$ cat src/rtl/matmul_pkg.sv
// Shared types and width helpers for the NxN matrix-multiply sequencer.
package matmul_pkg;

    typedef enum logic [2:0] {IDLE, LOAD, CALC, FLUSH, DRAIN, DONE} state_t;

    localparam int DEF_N       = 3;
    localparam int DEF_MAC_LAT = 2;

    // $clog2 returns 0 for 1; every bus needs at least one bit.
    function automatic int clog2_min1(input int value);
        int w = $clog2(value);
        return (w < 1) ? 1 : w;
    endfunction

    function automatic int addr_width(input int n);
        return clog2_min1(2 * n * n);
    endfunction

    function automatic int res_width(input int n);
        return clog2_min1(n * n);
    endfunction

    function automatic int idx_width(input int n);
        return clog2_min1(n);
    endfunction

endpackage

$ cat src/rtl/mac_tag_pipe.sv
// Valid/address shift register that tracks MAC results in flight; the tail
// marks the cycle a finished C element leaves the MAC.
module mac_tag_pipe #(
    parameter int DEPTH = 2,
    parameter int AW    = 4
) (
    input  logic          clk,
    input  logic          reset,
    input  logic          push_valid,
    input  logic [AW-1:0] push_addr,
    output logic          tail_valid,
    output logic [AW-1:0] tail_addr,
    output logic          pending
);

    logic [DEPTH-1:0]         valid_reg;
    logic [DEPTH-1:0]         valid_next;
    logic [DEPTH-1:0][AW-1:0] addr_reg;
    logic [DEPTH-1:0][AW-1:0] addr_next;

    genvar gi;
    generate
        for (gi = 0; gi < DEPTH; gi++) begin : g_stage
            if (gi == 0) begin : g_head
                assign valid_next[gi] = push_valid;
                assign addr_next[gi]  = push_addr;
            end else begin : g_body
                assign valid_next[gi] = valid_reg[gi-1];
                assign addr_next[gi]  = addr_reg[gi-1];
            end
        end
    endgenerate

    always_ff @(posedge clk or posedge reset) begin
        if (reset) begin
            valid_reg <= '0;
            addr_reg  <= '0;
        end else begin
            valid_reg <= valid_next;
            addr_reg  <= addr_next;
        end
    end

    assign tail_valid = valid_reg[DEPTH-1];
    assign tail_addr  = addr_reg[DEPTH-1];

    // Anything still ahead of the tail means the pipe is not empty after this edge.
    generate
        if (DEPTH > 1) begin : g_pending
            assign pending = |valid_reg[DEPTH-2:0];
        end else begin : g_no_pending
            assign pending = 1'b0;
        end
    endgenerate

endmodule

$ cat src/rtl/matmul_sequencer.sv
// Loop-counter sequencer for the NxN matmul datapath: loads A and B, issues
// N^3 MACs, waits out the MAC pipe, then streams C through the output mux.
module matmul_sequencer
    import matmul_pkg::*;
#(
    parameter int N       = DEF_N,
    parameter int MAC_LAT = DEF_MAC_LAT,
    parameter int ADDR_W  = addr_width(N),
    parameter int RES_W   = res_width(N)
) (
    input  logic              clk,
    input  logic              reset,
    input  logic              start,
    input  logic              in_valid,
    input  logic              stall,
    output logic              ld_en,
    output logic [ADDR_W-1:0] ld_addr,
    output logic [ADDR_W-1:0] rd_a_addr,
    output logic [ADDR_W-1:0] rd_b_addr,
    output logic              mac_en,
    output logic              mac_clr,
    output logic              res_we,
    output logic [RES_W-1:0]  res_addr,
    output logic [RES_W-1:0]  out_sel,
    output logic              out_valid,
    output logic              busy,
    output logic              done
);

    localparam int                IDX_W    = idx_width(N);
    localparam logic [IDX_W-1:0]  IDX_LAST = IDX_W'(N - 1);
    localparam logic [ADDR_W-1:0] LD_LAST  = ADDR_W'(2 * N * N - 1);
    localparam logic [ADDR_W-1:0] N_A      = ADDR_W'(N);
    localparam logic [ADDR_W-1:0] NN_A     = ADDR_W'(N * N);
    localparam logic [RES_W-1:0]  N_R      = RES_W'(N);
    localparam logic [RES_W-1:0]  OUT_LAST = RES_W'(N * N - 1);

    state_t             state_reg, state_next;
    logic [ADDR_W-1:0]  ld_cnt_reg, ld_cnt_next;
    logic [IDX_W-1:0]   i_reg, i_next;
    logic [IDX_W-1:0]   j_reg, j_next;
    logic [IDX_W-1:0]   k_reg, k_next;
    logic [RES_W-1:0]   out_cnt_reg, out_cnt_next;

    logic [RES_W-1:0]   elem_idx;
    logic               push_valid;
    logic [RES_W-1:0]   push_addr;
    logic               pending;

    always_ff @(posedge clk or posedge reset) begin
        if (reset) begin
            state_reg   <= IDLE;
            ld_cnt_reg  <= '0;
            i_reg       <= '0;
            j_reg       <= '0;
            k_reg       <= '0;
            out_cnt_reg <= '0;
        end else begin
            state_reg   <= state_next;
            ld_cnt_reg  <= ld_cnt_next;
            i_reg       <= i_next;
            j_reg       <= j_next;
            k_reg       <= k_next;
            out_cnt_reg <= out_cnt_next;
        end
    end

    always_comb begin
        state_next   = state_reg;
        ld_cnt_next  = ld_cnt_reg;
        i_next       = i_reg;
        j_next       = j_reg;
        k_next       = k_reg;
        out_cnt_next = out_cnt_reg;
        ld_en        = 1'b0;
        ld_addr      = '0;
        rd_a_addr    = '0;
        rd_b_addr    = '0;
        mac_en       = 1'b0;
        mac_clr      = 1'b0;
        out_sel      = '0;
        out_valid    = 1'b0;
        done         = 1'b0;
        busy         = (state_reg != IDLE);

        case (state_reg)
            IDLE: begin
                if (start) begin
                    state_next  = LOAD;
                    ld_cnt_next = '0;
                end
            end
            LOAD: begin
                ld_addr = ld_cnt_reg;
                if (in_valid) begin
                    ld_en       = 1'b1;
                    ld_cnt_next = ld_cnt_reg + ADDR_W'(1);
                    if (ld_cnt_reg == LD_LAST) begin
                        state_next = CALC;
                        i_next     = '0;
                        j_next     = '0;
                        k_next     = '0;
                    end
                end
            end
            CALC: begin
                // Addresses stay on the current (i,j,k) through a stall.
                rd_a_addr = ADDR_W'(i_reg) * N_A + ADDR_W'(k_reg);
                rd_b_addr = NN_A + ADDR_W'(k_reg) * N_A + ADDR_W'(j_reg);
                if (!stall) begin
                    mac_en  = 1'b1;
                    mac_clr = (k_reg == '0);
                    if (k_reg == IDX_LAST) begin
                        k_next = '0;
                        if (j_reg == IDX_LAST) begin
                            j_next = '0;
                            if (i_reg == IDX_LAST) begin
                                i_next     = '0;
                                state_next = FLUSH;
                            end else begin
                                i_next = i_reg + IDX_W'(1);
                            end
                        end else begin
                            j_next = j_reg + IDX_W'(1);
                        end
                    end else begin
                        k_next = k_reg + IDX_W'(1);
                    end
                end
            end
            FLUSH: begin
                if (!pending) begin
                    state_next   = DRAIN;
                    out_cnt_next = '0;
                end
            end
            DRAIN: begin
                out_valid    = 1'b1;
                out_sel      = out_cnt_reg;
                out_cnt_next = out_cnt_reg + RES_W'(1);
                if (out_cnt_reg == OUT_LAST) begin
                    state_next = DONE;
                end
            end
            DONE: begin
                done       = 1'b1;
                state_next = IDLE;
            end
            default: state_next = IDLE;
        endcase
    end

    // A C element is complete once its k==N-1 product has been issued.
    assign elem_idx   = RES_W'(i_reg) * N_R + RES_W'(j_reg);
    assign push_valid = mac_en & (k_reg == IDX_LAST);
    assign push_addr  = push_valid ? elem_idx : '0;

    mac_tag_pipe #(
        .DEPTH (MAC_LAT),
        .AW    (RES_W)
    ) u_tag_pipe (
        .clk        (clk),
        .reset      (reset),
        .push_valid (push_valid),
        .push_addr  (push_addr),
        .tail_valid (res_we),
        .tail_addr  (res_addr),
        .pending    (pending)
    );

endmodule
$ cat config.mk
export PLATFORM = ihp-sg13g2
export DESIGN_NAME = matmul_sequencer
export DESIGN_NICKNAME = d
export VERILOG_FILES = /design/src/rtl/matmul_pkg.sv /design/src/rtl/mac_tag_pipe.sv /design/src/rtl/matmul_sequencer.sv
export SDC_FILE = /design/constraint.sdc
export NUM_CORES = 1
export LEC_CHECK = 0
export ABC_AREA = 1
export BUFFER_PORTS_ARGS = -buffer_cell sg13g2_buf_2
export CAP_MARGIN = 10
export CORE_ASPECT_RATIO = 1.25
export CORE_MARGIN = 20
export CORE_UTILIZATION = 48
export DETAILED_ROUTE_END_ITERATION = 10
export GPL_TIMING_DRIVEN = 1
export PLACE_DENSITY = 0.77
export SLEW_MARGIN = 20
export SYNTH_ARGS = -nofsm -noshare
export SYNTH_HDL_FRONTEND = slang
export SYNTH_HIERARCHICAL = 1
export SYNTH_SLANG_ARGS = --single-unit
export TNS_END_PERCENT = 1
$ cat constraint.sdc
create_clock -name clk -period 1.24 [get_ports clk]
set_input_delay 0.31 -clock clk [delete_from_list [all_inputs] [get_ports clk]]
set_output_delay 0.31 -clock clk [all_outputs]
set_load 0.005 [all_outputs]
* After elaboration in Yosys (flattened, before gate mapping)
Cells that the tools add are included.
** Storage, ports and cells
- Input bits :: 5
- Register bits :: 28
- Output and inout port bits :: 30
** Cells by class
- Bitwise gates (word level) :: 1
- Multiply operators :: 3
- Add/sub/neg operators :: 9
- Eq/ne operators :: 19
- Reductions and logical operators :: 12
- Muxes and demuxes :: 42
** Operators by type and width (number)
- $mux W3 :: 9
- $mux W5 :: 5
- $mux W2 :: 11
- $ne A2 B2 Y1 const B :: 9
- $pmux W3 S5 :: 1
- $mul A2 B2 Y4 const B :: 3
- $mux W4 :: 3
- $pmux W2 S2 :: 3
- $pmux W5 S2 :: 1
- $reduce_and A9 Y1 :: 1
- $mux W1 :: 8
- $pmux W4 S2 :: 1
- $add A2 B1 Y2 const B :: 3
- $eq A2 B2 Y1 const B :: 3
- $eq A3 B2 Y1 const B :: 2
- $eq A3 B3 Y1 const B :: 2
- $reduce_and A6 Y1 :: 1
- $reduce_bool A2 Y1 :: 3
- $add A4 B2 Y5 :: 1
- $add A4 B4 Y5 const A :: 1
- $add A5 B1 Y5 const B :: 1
- $add A5 B2 Y5 :: 1
- $eq A5 B5 Y1 const B :: 1
- $reduce_and A5 Y1 :: 1
- 11 further kinds :: 11

* Logic depth before layout (Yosys ltp)
Gate-level depths: netlist (run 1).
- Word-level depth :: 6
- Depth in mapped cells :: 9
- Gate-level depth less buffers :: 9

* Modules after synthesis
The synthesis (run 1) kept the hierarchy.
** By module, submodules not included
- matmul_sequencer :: instances 1, cells each 211, sequential area each 881.8 um^2, area an instance 2569.2 um^2
- mac_tag_pipe :: instances 1, cells each 11, sequential area each 489.9 um^2, area an instance 497.1 um^2

* Worst setup path after synthesis (run 1)
No wires, ideal clock.
- Path type :: register to output
- Start point :: register state_reg[1]
- End point :: output mac_clr
- Path buffers :: 1
- Stages on the path, launching flop included :: 6
- Setup slack :: 140 ps
- Arrival :: 790 ps
- Path through :: dfrbpq_1 -> buf_16 -> inv_8 -> nor3_2 -> nand3_1 -> nor2_1
** Between the ends
- Word-level cells in the longest chain between the ends :: 2
** Ends and longest elaborated chain
- start, declared :: RTL line matmul_sequencer.sv:38 : state_t state_reg, state_next;
- start signal, assigned :: RTL line matmul_sequencer.sv:59 : state_reg <= state_next;
- $eq A3 B2 Y1 :: RTL line matmul_sequencer.sv:86 : case (state_reg)
- $mux W1 :: RTL line matmul_sequencer.sv:86
- end, declared :: RTL line matmul_sequencer.sv:21 : output logic mac_clr,
No other way between the ends.

* Worst setup path in the final report (run 1)
Same ends and word-level chain as after synthesis.

==> impl_metrics.env, run 1 <==
export IMPL_synthMuxAreaShare_pct=0
export IMPL_swShare_pct=33.91
export IMPL_setup_violations_final=7
export IMPL_synth_comb_area_leader="simple AND/OR/NAND/NOR gates"
export IMPL_crit_path_start="state_reg[1]"
export IMPL_htreeDepth=2
export IMPL_worstPathRequired_ns=0.93
export IMPL_start_kind="flop"
export IMPL_rsz0062_at_grt="true"
export IMPL_synth_seq_cells=28
export IMPL_clockPowerShare_pct=10.0
export IMPL_ant_nets=0
export IMPL_die_h_um=129.4
export IMPL_syn_area_per_cell_um2=13.81
export IMPL_total_power_mw=3.267
export IMPL_synth_compound_area_share_pct=9.172
export IMPL_crit_path_end_kind="output port"
export IMPL_final_cell_area_um2=3565
export IMPL_firstDrtPassIters=4
export IMPL_dp_hpwl_um=4071
export IMPL_maxCapViolations=0
export IMPL_cts_hold_buf=0
export IMPL_worst_hold_slack_ns=0.1960
export IMPL_antenna_cells=0
export IMPL_critPathKind="reg -> out"
export IMPL_grt_first_pass_wirelength_um=8517
export IMPL_placed_cell_area_um2=3371
export IMPL_grt_pass1_vias=1442
export IMPL_powerDensity_nw_per_um2=916.2
export IMPL_cts_root_buf="buf_4"
export IMPL_gp_congestion=0.4853
export IMPL_ys_types=25
export IMPL_clkSlewWorstSetupHoldPaths_ns=0.05
export IMPL_fin_crit_ns=1.283
export IMPL_track_usage_pct=5.343
export IMPL_cts_sinks=28
export IMPL_wl_per_cell_um=19.59
export IMPL_avgViaCountPerCell=5.596
export IMPL_netlist_instances=222
export IMPL_vias=1550
export IMPL_grt_max_degree=9
export IMPL_arrival_ns=0.97
export IMPL_slew_headroom_pct=92.19
export IMPL_fin_cells=277
export IMPL_synth_simple_area_share_pct=32.13
export IMPL_tightest_slew_ns=0.1958
export IMPL_die_w_um=111.5
export IMPL_die_area_um2=14420
export IMPL_drv_fanout=0
export IMPL_finalWorstSetupSlack_ns=-0.04303
export IMPL_finalCritPeriodShare_pct=103.5
export IMPL_wirelength_um=5426
export IMPL_drt_iter0_drc=46
export IMPL_largest_reg_flops=5
export IMPL_portBuffers=33
export IMPL_numCtsBuffers=5
export IMPL_pre_cts_ws_ns=0.03113
export IMPL_yosysSeqAreaShare_pct=44.73
export IMPL_r2r_cells=9
export IMPL_synth_xor_xnor_area_share_pct=3.314
export IMPL_antenna_found_initial=0
export IMPL_syn2layout_area_growth_pct=16.27
export IMPL_place_inst=263
export IMPL_leakagePower_nw=163.6
export IMPL_p_int_mw=2.159
export IMPL_drive_gt1_share_pct=25.99
export IMPL_taps=0
export IMPL_ios=35
export IMPL_outcome="finished, violations left"
export IMPL_regToRegSetupSlack_ns=0.07
export IMPL_drv_slew=0
export IMPL_hold_viol_final=0
export IMPL_reg2reg_to="j_reg[1]"
export IMPL_drc=0
export IMPL_coreArea_um2=5908
export IMPL_grt_overflow=0
export IMPL_crit_fanout=6
export IMPL_cts_tree="built"
export IMPL_vdd_ir_drop_max_v=0.008464
export IMPL_ys_warn_count=4
export IMPL_synth_fp_nets=227
export IMPL_syn_area_um2=3066
export IMPL_cts_buffer_depth=2
export IMPL_skew_ns=0.005501
export IMPL_rows=22
export IMPL_p_comb_share_pct=40.3
export IMPL_r2r_start="state_reg[1]"
export IMPL_hold_path_class="reg -> reg"
export IMPL_timing_fmax_mhz=779.4
export IMPL_clk_latency_ns=0.19
export IMPL_initial_core_util_pct=51.90
export IMPL_cp_endpoint="mac_clr"
export IMPL_p_sw_mw=1.108
export IMPL_violations="setup timing"
export IMPL_layout_nets=284
export IMPL_power_frac_seq_pct=49.6
==> power groups by stage <==
stage,logic [mW],clock network [mW],registers [mW]
3_5_place_dp,1.20,0,1.63
6_report,1.32,0.328,1.62
5_1_grt,1.48,0.368,1.64
3_3_place_gp,1.18,0,1.63
2_1_floorplan,0.970,0,1.58
4_1_cts,1.26,0.340,1.62
==> worst max-delay path, stage by stage (launching register included) <==
cell,delay [ns]
dfrbpq_2,0.22
inv_8,0.03
nor3_2,0.14
buf_8,0.12
nand3_1,0.10
nor2_1,0.08
buf_2,0.08
==> per-stage QoR <==
stage,utilization [%],setup TNS (ns)
final,60.35,-0.07684
after detailed placement,57.06,0
after global routing,60.35,-1.599
after global placement,57.06,0
after CTS,59.37,-0.1524
after floorplan,-,0
==> worst min-delay path by stage <==
| stage | from | to | slack [ns] | cells after the start |
|---|---|---|---|---|
| floorplan | u_tag_pipe/addr_next[4] | u_tag_pipe/tail_addr[0] | 0.18 | 0 |
| global placement | u_tag_pipe/addr_next[4] | u_tag_pipe/tail_addr[0] | 0.18 | 0 |
| detailed placement | u_tag_pipe/addr_next[4] | u_tag_pipe/tail_addr[0] | 0.18 | 0 |
| CTS | u_tag_pipe/addr_next[4] | u_tag_pipe/tail_addr[0] | 0.20 | 0 |
| global route | u_tag_pipe/addr_next[4] | u_tag_pipe/tail_addr[0] | 0.20 | 0 |
| finish | u_tag_pipe/addr_next[4] | u_tag_pipe/tail_addr[0] | 0.20 | 0 |
==> Yosys cell counts <==
cell / number / area, um2
buf_16: 1 / 45.36
inv_1: 27 / 147.0
nor4_1: 1 / 10.89
nand2_1: 42 / 304.8
nand3_1: 19 / 172.4
nand2b_1: 5 / 45.36
inv_4: 1 / 10.89
a21oi_1: 15 / 136.1
nor2_1: 23 / 166.9
nor2_2: 4 / 43.55
inv_2: 3 / 21.77
xor2_1: 1 / 14.52
buf_8: 2 / 47.17
and3_1: 1 / 12.70
nor2b_1: 4 / 36.29
buf_1: 4 / 29.03
tielo: 1 / 7.258
nand2_2: 3 / 32.66
nand4_1: 2 / 21.77
o21ai_1: 16 / 145.2
dfrbpq_1: 28 / 1372
inv_8: 1 / 18.14
xnor2_1: 6 / 87.09
nor3_2: 4 / 65.32
nor3_1: 8 / 72.58
==> cell families after synthesis <==
logic type | count (synthesis)
simple gates | 116
buf+inv | 39
compound gates | 31
flops | 28
xor+xnor | 7
other cells | 1
==> cell usage in the layout, fill, tap and decap left out, drive strengths merged, types with 5 or more instances in the layout <==
master,netlist,final
a21oi,15,15
nand3,19,19
buf,7,62
dfrbpq,28,28
xnor2,6,6
nand2b,5,5
o21ai,16,16
nor3,12,12
nand2,45,45
nor2,27,27
inv,32,32
==> repair_timing <==
| item | in CTS | in global routing |
|---|---|---|
| setup buffers | 4 | 5 |
| pin swaps | 1 | 4 |
| resized for setup | 10 | 5 |
| endpoints found under the setup margin | 22 | 25 |
==> final cells by class <==
class                      count  area (um2)
fill                         321        2342
multi-input combinational    154        1410
sequential                    28        1379
timing repair buffer          57       499.0
inverter                      32       197.8
clock buffer                   5       72.58
tie                            1       7.258
==> layer usage <==
layer	wire length [um]	part of all wire (%)	global-route usage, %	vias up
Metal5	0	0	0	-
Metal4	166	3.1	0	0
Metal3	2206	41	7.623	38
Metal2	3052	56	14.80	672
Metal1	-	-	-	840
(Power assumes the default switching activity.)
==> run 2, diff against run 1 <==
CORE_UTILIZATION = 30   (was 48)
PLACE_DENSITY = 0.54   (was 0.77)
==> run 2 against run 1 <==
Net effect:
- the run still ends with setup timing unresolved
- critical path depth shrank 3
- combinational power barely moved
- die area up 38%
- critical endpoint is now out_valid
- fmax rose by 3.1%
- via count is 4.3% lower
- clock power grew 4%
- wire length rose by 6.1%
- setup slack better by 0.039 ns
- count of clock-buffer cells in the layout unchanged
- final area up 0.20%
- cell count unchanged
==> impl_metrics.env, run 2 (same netlist as run 1, synthesis figures left out) <==
export IMPL_pre_cts_ws_ns=0.04507
export IMPL_clkSlewWorstSetupHoldPaths_ns=0.05
export IMPL_start_kind="flop"
export IMPL_maxCapViolations=0
export IMPL_skew_ns=0.007592
export IMPL_grt_overflow=0
export IMPL_leakagePower_nw=402.1
export IMPL_worstPathCellList="buf_1 -> nor3_1 -> buf_2"
export IMPL_grt_pass1_vias=1477
export IMPL_crit_path_end_kind="output port"
export IMPL_die_area_um2=19960
export IMPL_firstDrtPassIters=4
export IMPL_finalWorstSetupSlack_ns=-0.003863
export IMPL_numCtsBuffers=5
export IMPL_drv_fanout=0
export IMPL_hold_path_class="reg -> reg"
export IMPL_track_usage_pct=4.009
export IMPL_worst_hold_slack_ns=0.1971
export IMPL_timing_fmax_mhz=803.9
export IMPL_coreArea_um2=9892
export IMPL_ios=35
export IMPL_wl_per_cell_um=20.79
export IMPL_antenna_cells=0
export IMPL_htreeDepth=2
export IMPL_drive_gt1_share_pct=27.44
export IMPL_gp_congestion=0.5123
export IMPL_hold_viol_final=0
export IMPL_vias=1484
export IMPL_fin_crit_ns=1.244
export IMPL_arrival_ns=0.93
export IMPL_placed_cell_area_um2=3397
export IMPL_portBuffers=33
export IMPL_wirelength_um=5758
export IMPL_ant_nets=0
export IMPL_metal4_length_um=51
export IMPL_cts_hold_buf=0
export IMPL_finalCritPeriodShare_pct=100.3
export IMPL_critPathKind="reg -> out"
export IMPL_nFillCells=682
export IMPL_cts_buffer_depth=2
export IMPL_final_cell_area_um2=3573
export IMPL_slew_headroom_pct=89.06
export IMPL_grt_first_pass_wirelength_um=9172
export IMPL_layout_common_cells="nand2_1, buf_2, inv_1"
export IMPL_avgViaCountPerCell=5.357
export IMPL_layout_nets=284
export IMPL_critPathSlowestCell="nor3_1"
export IMPL_outcome="finished, violations left"
export IMPL_drc=0
export IMPL_grt_max_degree=9
export IMPL_vdd_ir_drop_max_v=0.005126
export IMPL_dp_hpwl_um=4488
export IMPL_total_power_mw=3.294
export IMPL_worstPathRequired_ns=0.93
export IMPL_drv_slew=0
export IMPL_powerDensity_nw_per_um2=922.1
export IMPL_largest_reg_flops=5
export IMPL_syn2layout_area_growth_pct=16.51
export IMPL_wl_metal2_um=3365
export IMPL_cts_tree="built"
export IMPL_crit_fanout=5
export IMPL_violations="setup timing"
export IMPL_cts_root_buf="buf_4"
export IMPL_multiInputGateArea_um2=1413
export IMPL_antenna_found_initial=0
export IMPL_rows=29
export IMPL_taps=0
export IMPL_cts_sinks=28
export IMPL_seq_area_um2=1383
export IMPL_initial_core_util_pct=31.00
export IMPL_finalSetupTns_ns=-0.005331
export IMPL_die_h_um=153.0
export IMPL_setup_violations_final=2
export IMPL_clk_latency_ns=0.20
export IMPL_rsz0062_at_grt="true"
export IMPL_tightest_slew_ns=0.2742
export IMPL_wl_metal3_um=2341
export IMPL_max_stage_delay_ns=0.25
export IMPL_die_w_um=130.4
export IMPL_drt_iter0_drc=123
run 2: final cells by class:
type                            count  area share, %
Clock buffer                        5          2.031
Inverter                           32          5.536
Multi-Input combinational cell    154          39.56
Sequential cell                    28          38.70
Tie cell                            1         0.2031
Timing Repair Buffer               57          13.97
run 2: final timing paths:
| check | slack, ns | depth (start not counted) | end | from |
|---|---|---|---|---|
| worst min register to register | 0.20 | 0 | u_tag_pipe/tail_addr[1] | u_tag_pipe/addr_next[5] |
| worst max register to register | 0.08 | 11 | j_reg[1] | state_reg[1] |
| worst min-delay path | 0.20 | 0 | u_tag_pipe/tail_addr[1] | u_tag_pipe/addr_next[5] |
| max in group asynchronous | 0.55 | 3 | ld_cnt_reg[2] | reset |
| min in group asynchronous | 0.35 | 2 | u_tag_pipe/tail_addr[3] | reset |
| worst max-delay path | -0.004 | 3 | out_valid | state_reg[1] |
run 2: stage by stage:
step / std cells / utilization [%]
6_report: 277 / 36.12
5_1_grt: 277 / 36.12
4_1_cts: 273 / 35.55
3_5_place_dp: 266 / 34.34
3_3_place_gp: 266 / 34.34
2_1_floorplan: 222 / -
run 2: what timing repair did:
action / in CTS / in global routing
gates resized for setup: 9 / 9
gates cloned: 0 / 0
endpoints found under the setup margin: 21 / 27
pin swaps: 0 / 4
setup buffers: 2 / 4
run 2: where the power goes:
part | switching (mW) | total (mW) | internal, mW
logic | 0.813 | 1.34 | 0.523
registers | 0.119 | 1.62 | 1.50
clock network | 0.192 | 0.342 | 0.150
total | 1.12 | 3.29 | 2.17
run 2: critical path: cells and delay by family (launching register included):
kind,cells,cell delay (ns)
DFF,1,0.23
and+or+nand+nor,1,0.25
buffers and inverters,2,0.25
run 2: routing by layer:
| layer | part of all wire (%) | up-vias | track usage (%) |
|---|---|---|---|
| Metal5 | 0 | - | 0 |
| Metal4 | 0.89 | 0 | 0 |
| Metal3 | 41 | 17 | 5.975 |
| Metal2 | 58 | 626 | 10.69 |
| Metal1 | - | 841 | - |
